**config.mk**
```make
export PLATFORM = asap7
export DESIGN_NAME = hazard_pc_ctrl
export DESIGN_NICKNAME = d
export VERILOG_FILES = /design/src/rtl/hazard_pc_ctrl_pkg.sv /design/src/rtl/md_busy_timer.sv /design/src/rtl/hazard_pc_ctrl.sv
export SDC_FILE = /design/constraint.sdc
export NUM_CORES = 1
export LEC_CHECK = 0
export ABC_AREA = 1
export BUFFER_PORTS_ARGS = -buffer_cell BUFx4_ASAP7_75t_R
export CORE_ASPECT_RATIO = 1.25
export CORE_MARGIN = 1
export CORE_UTILIZATION = 52
export CORNER = BC
export DETAILED_ROUTE_END_ITERATION = 8
export PLACE_DENSITY = 0.82
export RECOVER_POWER = 50
export SLEW_MARGIN = 20
export SYNTH_ARGS = -nofsm -noshare
export SYNTH_HDL_FRONTEND = slang
export SYNTH_SLANG_ARGS = --single-unit
```
**constraint.sdc**
```tcl
# times in ps, capacitances in fF
create_clock -name clk -period 340 [get_ports clk]
set_input_delay 68 -clock clk [delete_from_list [all_inputs] [get_ports clk]]
set_output_delay 68 -clock clk [all_outputs]
set_load 2 [all_outputs]
```
**src/rtl/hazard_pc_ctrl_pkg.sv**
```systemverilog
// Shared types and constants for the hazard / next-PC controller and its
// multiply/divide busy timer.
package hazard_pc_ctrl_pkg;

  localparam logic [31:0] RESET_PC_DEFAULT = 32'h0040_0000;

  // Wide enough for a load value of LATENCY-1 with LATENCY up to 64.
  localparam int MD_CNT_W = 6;

  typedef enum logic {
    MD_IDLE = 1'b0,
    MD_RUN  = 1'b1
  } md_state_e;

  function automatic logic [31:0] seq_pc(input logic [31:0] pc);
    return pc + 32'd4;
  endfunction

endpackage

```
**src/rtl/md_busy_timer.sv**
```systemverilog
// Tracks how long the multiply/divide unit stays occupied after an accepted
// start: a two-state FSM plus a down-counter loaded with LATENCY-1.
module md_busy_timer
  import hazard_pc_ctrl_pkg::*;
#(
  parameter int MUL_LATENCY = 4,
  parameter int DIV_LATENCY = 32
) (
  input  logic clk,
  input  logic rst,
  input  logic ena,
  input  logic md_accept,
  input  logic md_is_div,
  output logic md_busy
);

  localparam logic [MD_CNT_W-1:0] MUL_LOAD = MD_CNT_W'(MUL_LATENCY - 1);
  localparam logic [MD_CNT_W-1:0] DIV_LOAD = MD_CNT_W'(DIV_LATENCY - 1);

  md_state_e             state, state_next;
  logic [MD_CNT_W-1:0]   md_cnt, md_cnt_next;

  // NOTE: non-blocking assignments in always_ff so every register updates
  // from pre-edge values, independent of statement order.
  always_ff @(posedge clk or posedge rst) begin
    if (rst) begin
      state  <= MD_IDLE;
      md_cnt <= '0;
    end else if (ena) begin
      state  <= state_next;
      md_cnt <= md_cnt_next;
    end
  end

  // NOTE: every always_comb output gets its default first, so no path can
  // leave one unassigned and infer a latch.
  always_comb begin
    state_next  = state;
    md_cnt_next = md_cnt;
    unique case (state)
      MD_IDLE: begin
        if (md_accept) begin
          state_next  = MD_RUN;
          md_cnt_next = md_is_div ? DIV_LOAD : MUL_LOAD;
        end
      end
      MD_RUN: begin
        // A new accept cannot land here: the hazard logic blocks it while busy.
        if (md_cnt == '0) state_next = MD_IDLE;
        else              md_cnt_next = md_cnt - 1'b1;
      end
      default: state_next = MD_IDLE;
    endcase
  end

  assign md_busy = (state == MD_RUN);

endmodule

```
**src/rtl/hazard_pc_ctrl.sv**
```systemverilog
// Hazard detection and next-PC selection for the 5-stage MIPS pipeline:
// load-use interlock, ID-stage redirects and mult/div busy stalls.
module hazard_pc_ctrl
  import hazard_pc_ctrl_pkg::*;
#(
  parameter logic [31:0] RESET_PC    = RESET_PC_DEFAULT,
  parameter int          MUL_LATENCY = 4,
  parameter int          DIV_LATENCY = 32
) (
  input  logic        clk,
  input  logic        rst,
  input  logic        ena,
  input  logic [31:0] pc_cur,
  input  logic [4:0]  id_rs,
  input  logic [4:0]  id_rt,
  input  logic        id_use_rs,
  input  logic        id_use_rt,
  input  logic        ex_mem_read,
  input  logic [4:0]  ex_rd,
  input  logic        id_branch_taken,
  input  logic [31:0] id_branch_target,
  input  logic        id_jump,
  input  logic [31:0] id_jump_target,
  input  logic        id_md_start,
  input  logic        id_md_is_div,
  input  logic        id_hilo_read,
  output logic [31:0] pc_next,
  output logic        pc_stall,
  output logic        ifid_stall,
  output logic        ifid_flush,
  output logic        idex_bubble,
  output logic        md_busy,
  output logic        md_accept,
  output logic [31:0] stall_cnt
);

  logic rs_match, rt_match;
  logic load_hz, md_hz, hz;

  assign rs_match = id_use_rs && (id_rs == ex_rd);
  assign rt_match = id_use_rt && (id_rt == ex_rd);
  // $zero is never a real dependency, even if a load names it.
  assign load_hz  = ex_mem_read && (ex_rd != 5'd0) && (rs_match || rt_match);
  assign md_hz    = md_busy && (id_hilo_read || id_md_start);
  assign hz       = load_hz || md_hz;

  always_comb begin
    pc_next     = pc_cur;
    pc_stall    = 1'b0;
    ifid_stall  = 1'b0;
    ifid_flush  = 1'b0;
    idex_bubble = 1'b0;
    md_accept   = 1'b0;
    if (rst) begin
      pc_next = RESET_PC;
    end else if (!ena) begin
      // Frozen pipeline: hold PC and IF/ID without disturbing ID/EX.
      pc_stall   = 1'b1;
      ifid_stall = 1'b1;
    end else if (hz) begin
      pc_stall    = 1'b1;
      ifid_stall  = 1'b1;
      idex_bubble = 1'b1;
    end else begin
      md_accept = id_md_start;
      if (id_jump) begin
        pc_next    = id_jump_target;
        ifid_flush = 1'b1;
      end else if (id_branch_taken) begin
        pc_next    = id_branch_target;
        ifid_flush = 1'b1;
      end else begin
        pc_next = seq_pc(pc_cur);
      end
    end
  end

  always_ff @(posedge clk or posedge rst) begin
    if (rst) begin
      stall_cnt <= '0;
    end else if (ena && pc_stall && (stall_cnt != '1)) begin
      stall_cnt <= stall_cnt + 32'd1;
    end
  end

  md_busy_timer #(
    .MUL_LATENCY (MUL_LATENCY),
    .DIV_LATENCY (DIV_LATENCY)
  ) u_md_timer (
    .clk       (clk),
    .rst       (rst),
    .ena       (ena),
    .md_accept (md_accept),
    .md_is_div (id_md_is_div),
    .md_busy   (md_busy)
  );

endmodule

```
==> reports/results.txt, run 1 <==
max-cap violations - 0
worst min path class - reg2reg
main flop type after synthesis - DFFASRHQNx1
detailed placement HPWL - 1.68 mm
critical path's largest stage delay - 24 ps
worst-path cell chain - BUFx4 -> INVx1 -> NOR2x1 -> NOR2x1 -> NAND2x1 -> NOR3x1 -> OAI21x1 -> NAND2x1 -> NOR2x1 -> NOR2x1 -> BUFx3 -> AO22x1 -> BUFx4
Worst path most repeated cell - NOR2x1
Slowest cell on crit path - BUFx3
setup TNS - 0 ps
M4 Use GR - 0.0387
CP Capture Type - output port
Mapped Cells - 642
min Tclk post-route - 330 ps
CP Buf/Inv Count - 4
CP startpoint kind - input pin
CP Class - in2out
post-synthesis adder-cell area fraction - 0
DRT Wirelength - 2.00 mm
syn avg cell area - 0.117 um^2
CTS clk-pin slew, worst paths - 16 ps
delay-heaviest family, CP - simple AND/OR/NAND/NOR gates
cts hold-fix bufs - 0
Syn. warnings - 1
Die Ht - 15.4 um
Clock Latency Late Sink - 42 ps
gr busiest metal - M3
Slew Viols, Final - 0
Die Width - 12.7 um
routed vias - 6553
Antenna Nets Post-Route - 0
Port-buffer cells - 191
largest net degree at the start of global routing - 40
main combinational cell family by area after synthesis - compound AO/OA/AOI/OAI gates
final clock skew - 3.56 ps
Achievable Freq - 3030 MHz
worst slew pin tran - 132 ps
Compound-Gate Fraction of Synth Area - 0.342
clock sinks - 39
DRT iter0 DRCs - 122
CTS Buf Count - 5
Post-synth ARST share - 1.00
simple-gate share of the synthesized area - 0.250
Hold Fails Final Rpt - 0
# setup viols final - 0
grt total ovfl - 0
DRC - 0
P_leak - 58.6 nW
Clock Path Buffers - 2
Die ar. - 196 um^2
Commonest cells post-synth - OAI21x1, INVx1, NAND2x1
worst-path fanout max - 8
grt M2 use - 0.236
GR M3 Demand/Resource - 0.259
area of the core - 141 um^2
layout overhead on the synthesized area - 32.6%
largest cells by area after synthesis - DFFASRHQNx1, OAI21x1, XOR2x2
ANT cells - 0
sequential cell area - 14.8 um^2
crit share post-route - 0.971
first-pass GRT wire length - 3.13 mm
CTS root buffer - BUFx4
Nets - 991
share of layout cells above drive strength 1 - 0.382
Worst Path Arrival - 262 ps
count leader, synth - OAI21x1
post-CTS sizing - 0
# IOs - 192
cell area after synthesis - 75.0 um^2
number of global-route vias before repair - 6378
vias per cell - 6.77
CTS tree - built
dpl ws - 10.9 ps
Req. time, crit path - 272 ps
GP Congestion - 0.598
register bit count reported by yosys - 39
status - finished, final reports clean
maximum vdd drop - 3.53 mV
num rows - 49
sequential element share of the synthesized area - 0.197
RSZ-0062 raised after global routing - no
TritonRoute pass-1 iters - 4
Routed WL per cell - 2.07 um
post-synth top area share - 0.197
hold slack - 38.0 ps
xor and xnor fraction of the mapped netlist area - 0.122
total of fill cells in the finished design - 809
PD cells - 7990 nW/um^2
multi-input logic area - 53.5 um^2
Synth cell types - 32
Initial Util - 0.530
Synth area leader - DFFASRHQNx1
crit path setup slack, layout - 9.70 ps
H-tree lvl count - 2
Total GRT Usage - 0.120
slew margin rel. - 0.589
==> report_power, final <==
| group | internal [mW] | leakage, nW | switching [mW] |
|---|---|---|---|
| Clock | 0.0625 | 0.696 | 0.0559 |
| Sequential | 0.150 | 4.01 | 0.0254 |
| Combinational | 0.247 | 53.9 | 0.254 |
==> registers in the layout, indices dropped and copies added, names as in the netlist <==
register            cells
stall_cnt              32
u_md_timer.md_busy      1
u_md_timer.md_cnt       6
==> layout make-up <==
type | instances | share of cell area
Clock buffer | 8 | 0.00894
Inverter | 89 | 0.0396
Multi-Input combinational cell | 481 | 0.538
Sequential cell | 39 | 0.149
Tap cell | 98 | 0.0287
Tie cell | 39 | 0.0172
Timing Repair Buffer | 214 | 0.219
==> routing by layer <==
metal	vias up	wire [um]
M4	110	237
M5	0	138
M1	2554	-
M3	444	1010
M2	3445	611
M7	-	0
M6	0	0
==> cells in the final DEF (no fill, tap or decap), types with 5 or more instances in the layout <==
cell type,netlist,final
BUFx4,0,196
OAI21x1,95,95
INVx1,80,86
NAND2x1,62,62
XOR2x2,48,48
AOI21x1,46,46
NOR2x1,43,43
AO21x1,41,41
DFFASRHQNx1,39,39
TIEHIx1,1,39
AND3x1,31,31
OA21x2,23,23
AND2x2,18,18
BUFx3,2,16
NAND3x1,13,13
AND4x1,12,12
AO22x1,10,10
XNOR2x2,7,7
OR4x1,5,5
OAI22x1,5,5
BUFx6f,3,5
==> logic make-up (layout without fill, tap and decap cells) <==
| family | after synthesis | after routing |
|---|---|---|
| XOR/XNOR | 57 | 57 |
| buffers and inverters | 121 | 311 |
| AND/OR/NAND/NOR | 195 | 195 |
| AO/OA/AOI/OAI | 229 | 229 |
| other | 1 | 39 |
| flip-flops | 39 | 39 |
==> path summary, 6_finish.rpt <==
check,from,endpoint,slack [ps],cells past startpoint
max in group asynchronous,rst,u_md_timer.md_cnt[2],157,4
hold / removal,u_md_timer.md_cnt[5],u_md_timer.md_cnt[5],38,1
setup / recovery,id_rt[3],pc_next[4],10,13
min in group asynchronous,rst,stall_cnt[25],141,4
setup reg to reg,stall_cnt[6],stall_cnt[1],75,8
hold reg to reg,u_md_timer.md_cnt[5],u_md_timer.md_cnt[5],38,1
==> timing repair <==
item,4_1_cts,5_1_grt
setup buffers,0,1
endpoints found under the setup margin,0,4
hold endpoints to repair,0,0
==> metrics by stage <==
stage	cell area, um^2	util	power, mW	instances
after global routing	99.4	0.703	0.820	968
after CTS	99.5	0.703	0.795	967
after floorplan	76.6	-	0.523	680
final	99.4	0.703	0.795	968
after global placement	98.6	0.697	0.670	959
after detailed placement	98.6	0.697	0.677	959
(Power assumes the default switching activity.)
==> inputs of run 2 (changes only) <==
Settings changed: HOLD_SLACK_MARGIN set to 3.0.
Clock period 340 ps to 370 ps, I/O delays scaled along.
==> reports/results.txt, run 2 (synthesis gave the netlist of run 1 again) <==
slew margin rel. - 0.586 (-0.00335)
first-pass GRT wire length - 3.24 mm (+3.4%)
worst-path fanout max - 12 (+4)
worst min path class - reg2reg
H-tree lvl count - 2 (unchanged)
final clock skew - 2.74 ps (-0.817 ps)
layout overhead on the synthesized area - 31.4%
crit share post-route - 0.970
clock sinks - 39 (unchanged)
post-CTS sizing - 0 (unchanged)
CTS root buffer - BUFx4
Port-buffer cells - 191 (unchanged)
CP startpoint kind - input pin
CTS clk-pin slew, worst paths - 17 ps (+2 ps)
share of layout cells above drive strength 1 - 0.375 (-0.00675)
Die Ht - 15.4 um (unchanged)
DRC - 0 (unchanged)
multi-input logic area - 53.5 um^2 (unchanged)
routed vias - 6573 (+0.31%)
Req. time, crit path - 296 ps (+24 ps)
Biggest register - stall_cnt
GP Congestion - 0.608 (+1.6%)
most frequent cells in the layout - BUFx4, OAI21x1, INVx1
Setup crit start - id_rt[1]
status - finished, final reports clean
Initial Util - 0.530 (unchanged)
Die ar. - 196 um^2 (unchanged)
CTS tree - built
# setup viols final - 0 (unchanged)
design area - 98.5 um^2 (-0.95%)
num rows - 49 (unchanged)
sequential cell area - 14.8 um^2 (unchanged)
max-cap violations - 0 (unchanged)
cts hold-fix bufs - 0 (unchanged)
commonest non-fill, non-tap cell in the layout - BUFx4
DRT Wirelength - 2.03 mm (+1.3%)
min Tclk post-route - 359 ps
number of global-route vias before repair - 6495 (+1.8%)
setup TNS - 0 ps (unchanged)
Slew Viols, Final - 0 (unchanged)
TritonRoute pass-1 iters - 3 (-1)
total of fill cells in the finished design - 770 (-4.8%)
CTS Buf Count - 5 (unchanged)
largest net degree at the start of global routing - 40 (unchanged)
setup bufs post-CTS - 0 (unchanged)
P_leak - 57.4 nW (-2.1%)
area of the core - 141 um^2 (unchanged)
# IOs - 192 (unchanged)
CP Class - in2out
maximum vdd drop - 3.08 mV (-13%)
Worst Path Arrival - 285 ps (+23 ps)
Die Width - 12.7 um (unchanged)
Nets - 980 (-1.1%)
worst slew pin tran - 133 ps (+1.07 ps)
RSZ-0062 raised after global routing - no
Clock Path Buffers - 2 (unchanged)
Hold Fails Final Rpt - 0 (unchanged)
Post-DP Area - 97.6 um^2 (-1.0%)
grt total ovfl - 0 (unchanged)
Total GRT Usage - 0.125 (+0.00424)
CP Capture Type - output port
DRT iter0 DRCs - 87 (-29%)
max FFs per register - 32 (unchanged)
Hold Crit Start - u_md_timer.md_cnt[5]
Routed WL per cell - 2.12 um (+2.4%)
Antenna Nets Post-Route - 0 (unchanged)
vias per cell - 6.87 (+1.5%)
Reg2Reg Launch Point - stall_cnt[6]
Clock Latency Late Sink - 43 ps (about the same)
detailed placement HPWL - 1.67 mm (-0.77%)
ANT cells - 0 (unchanged)
Achievable Freq - 2780 MHz
PD cells - 7470 nW/um^2 (-6.5%)
[run 2: final timing paths]
kind,to,slack (ps),cells past startpoint
max,pc_next[5],11,13
min,u_md_timer.md_cnt[5],39,1
max reg2reg,stall_cnt[18],103,8
min reg2reg,u_md_timer.md_cnt[5],39,1
max in group asynchronous,u_md_timer.md_cnt[3],214,3
min in group asynchronous,stall_cnt[26],117,3
[run 2: metal layers]
layer  global-route usage  vias to the layer above  wire (um)
M1                      -                     2531          -
M6                      0                        0          0
M3                  0.269                      450       1040
M7                      0                        -          0
M2                  0.244                     3480        623
M4                 0.0413                      112        232
M5                 0.0499                        0        130
[run 2: critical path, cell delays in order]
cell and delay [ps]:
BUFx4 16, INVx1 13, NOR2x1 11, NOR2x1 9, NAND2x1 11, NOR3x1 13, OAI21x1 20, NAND2x1 15
NOR2x1 14, NOR2x1 30, INVx2 20, OAI22x1 12, BUFx4 22
[run 2: layout make-up]
class	count	share of cell area
multi-input combinational	481	0.543
inverter	89	0.0401
clock inverter	1	0.000740
tie	39	0.0173
sequential	39	0.150
tap	98	0.0290
timing repair buffer	203	0.210
clock buffer	7	0.00933
[run 2: power breakdown]
part / total, mW / switching [mW] / leakage (nW) / internal, mW
sequential: 0.161 / 0.0238 / 4.01 / 0.138
combinational: 0.453 / 0.232 / 52.5 / 0.222
clock: 0.121 / 0.0569 / 0.810 / 0.0641
total: 0.736 / 0.312 / 57.4 / 0.424
[run 2: per-stage QoR]
step | setup WS [ps] | hold slack, ps | instances | power (mW) | utilization
global placement | 11.9 | 37.4 | 949 | 0.612 | 0.690
global route | 0.549 | 41.2 | 957 | 0.761 | 0.696
finish | 10.9 | 38.6 | 957 | 0.736 | 0.696
floorplan | 51.9 | 34.9 | 680 | 0.481 | -
detailed placement | 3.45 | 39.4 | 949 | 0.619 | 0.690
CTS | 2.36 | 39.5 | 957 | 0.739 | 0.697
==> inputs of run 3 (changes only) <==
Settings changed: CORE_ASPECT_RATIO 1.25 to not set, HOLD_SLACK_MARGIN 3.0 to 5.0.
==> reports/results.txt, run 3 (synthesis gave the netlist of run 1 again) <==
DR WL M4 - 200 um (-14%)
crit path to - pc_next[5]
largest net degree at the start of global routing - 40 (unchanged)
critical path's largest stage delay - 25 ps (-4 ps)
P_leak - 57.4 nW (+0.10%)
detailed placement HPWL - 1.55 mm (-7.4%)
CTS clk-pin slew, worst paths - 17 ps (about the same)
PD cells - 7450 nW/um^2 (-0.27%)
Post-DP Area - 97.4 um^2 (-0.21%)
FF-to-FF End - stall_cnt[13]
Achievable Freq - 2800 MHz (+0.70%)
CTS root buffer - BUFx4
CP Capture Type - output port
status - finished, final reports clean
Die ar. - 196 um^2 (-0.15%)
wire length on M2 - 675 um (+8.3%)
delay-heaviest family, CP - simple AND/OR/NAND/NOR gates
CP startpoint kind - input pin
worst-path cell chain - BUFx4 -> INVx1 -> NOR2x1 -> NOR2x1 -> NAND2x1 -> NOR3x1 -> OAI21x1 -> NAND2x1 -> NOR2x1 -> NOR2x2 -> INVx1 -> OAI22x1 -> BUFx4
Slew Viols, Final - 0 (unchanged)
Req. time, crit path - 296 ps (about the same)
clock sinks - 39 (unchanged)
M3 wire len - 964 um (-7.2%)
num rows - 44 (-10%)
Crit path depth - 13 (unchanged)
Initial Util - 0.529 (-0.00120)
Clock Path Buffers - 2 (unchanged)
grt total ovfl - 0 (unchanged)
final clock skew - 2.56 ps (-0.184 ps)
total of fill cells in the finished design - 741 (-3.8%)
slew margin rel. - 0.598 (+0.0123)
vias per cell - 6.98 (+1.6%)
commonest non-fill, non-tap cell in the layout - BUFx4
setup TNS - 0 ps (unchanged)
multi-input logic area - 53.6 um^2 (+0.11%)
Slowest cell on crit path - INVx1
layout overhead on the synthesized area - 31.0%
reg2reg path depth - 9 (+1)
worst slew pin tran - 129 ps (-3.94 ps)
area of the core - 142 um^2 (+0.23%)
Worst Path Arrival - 283 ps (-3 ps)
FF-to-FF setup slack - 100 ps (-3 ps)
first-pass GRT wire length - 3.06 mm (-5.4%)
most frequent cells in the layout - BUFx4, OAI21x1, INVx1
Cells after DPL - 940 (-0.95%)
worst min path class - reg2reg
cts hold-fix bufs - 0 (unchanged)
DRC - 0 (unchanged)
Setup crit start - id_rt[1]
TritonRoute pass-1 iters - 3 (unchanged)
sequential cell area - 14.8 um^2 (unchanged)
CP Buf/Inv Count - 4 (unchanged)
# IOs - 192 (unchanged)
Reg2Reg Launch Point - u_md_timer.md_busy
setup bufs post-CTS - 0 (unchanged)
# setup viols final - 0 (unchanged)
share of layout cells above drive strength 1 - 0.375 (unchanged)
Die Ht - 14.0 um (-9.2%)
Die Width - 14.0 um (+10%)
Hold Fails Final Rpt - 0 (unchanged)
RSZ-0062 raised after global routing - no
CP Class - in2out
min Tclk post-route - 357 ps (-2.50 ps)
CTS Buf Count - 5 (unchanged)
max-cap violations - 0 (unchanged)
routed vias - 6609 (+0.55%)
Port-buffer cells - 191 (unchanged)
maximum vdd drop - 3.21 mV (+4.0%)
number of global-route vias before repair - 6341 (-2.4%)
H-tree lvl count - 2 (unchanged)
GP Congestion - 0.605 (-0.56%)
Nets - 981 (+0.10%)
Worst path most repeated cell - NOR2x1
worst-path fanout max - 12 (unchanged)
max FFs per register - 32 (unchanged)
crit share post-route - 0.964 (-0.00676)
Antenna Nets Post-Route - 0 (unchanged)
Clock Latency Late Sink - 42 ps (about the same)
DRT iter0 DRCs - 85 (-2.3%)
Biggest register - stall_cnt
ANT cells - 0 (unchanged)
DRT Wirelength - 1.93 mm (-4.5%)
Total GRT Usage - 0.119 (-0.00572)
hold slack - 37.7 ps (-0.887 ps)
design area - 98.2 um^2 (-0.27%)
CTS tree - built
Non-Filler Instances - 947 (-1.0%)
Routed WL per cell - 2.04 um (-3.5%)
## run 3: how the worst min path moves through the flow
stage	start	to	slack (ps)	cells after the start
final	u_md_timer.md_cnt[5]	u_md_timer.md_cnt[5]	38	1
after global routing	u_md_timer.md_cnt[5]	u_md_timer.md_cnt[5]	40	1
after CTS	u_md_timer.md_cnt[5]	u_md_timer.md_cnt[5]	38	1
after detailed placement	u_md_timer.md_cnt[5]	u_md_timer.md_cnt[5]	38	1
after global placement	u_md_timer.md_cnt[5]	u_md_timer.md_cnt[5]	36	1
after floorplan	u_md_timer.md_cnt[5]	u_md_timer.md_cnt[5]	35	1
## run 3: cell type report
type	instances	share of cell area
inverter	89	0.0401
sequential	39	0.151
tie	39	0.0174
tap	88	0.0261
multi-input combinational	481	0.545
timing repair buffer	204	0.211
clock buffer	7	0.00935
## run 3: layer usage
metal,GRT usage,vias to the layer above,part of all wire
M1,-,2533,-
M2,0.262,3527,0.35
M3,0.254,440,0.50
M4,0.0262,107,0.10
M5,0.0333,2,0.048
M6,0,0,0.00052
M7,0,-,0
## run 3: repair_timing
item                                    in CTS  in global routing
endpoints found under the hold margin        0                  0
endpoints found under the setup margin       0                  3
gates resized for setup                      0                  1
## run 3: worst register-to-register path, delay by kind of cell (launching register included)
family | cells | stage delay [ps]
buf+inv | 4 | 105
simple gates | 3 | 45
compound gates | 2 | 52
flops | 1 | 54
## run 3: per-stage QoR
stage | util | power, mW | setup slack [ps]
final | 0.693 | 0.732 | 13.4
after global routing | 0.693 | 0.758 | 5.78
after CTS | 0.693 | 0.734 | 5.98
after detailed placement | 0.687 | 0.619 | 6.64
after global placement | 0.687 | 0.612 | 14.5
after floorplan | - | 0.481 | 51.9
## run 3: power breakdown
part | switching, mW | internal [mW]
registers | 0.0235 | 0.138
logic | 0.233 | 0.222
clock network | 0.0528 | 0.0627
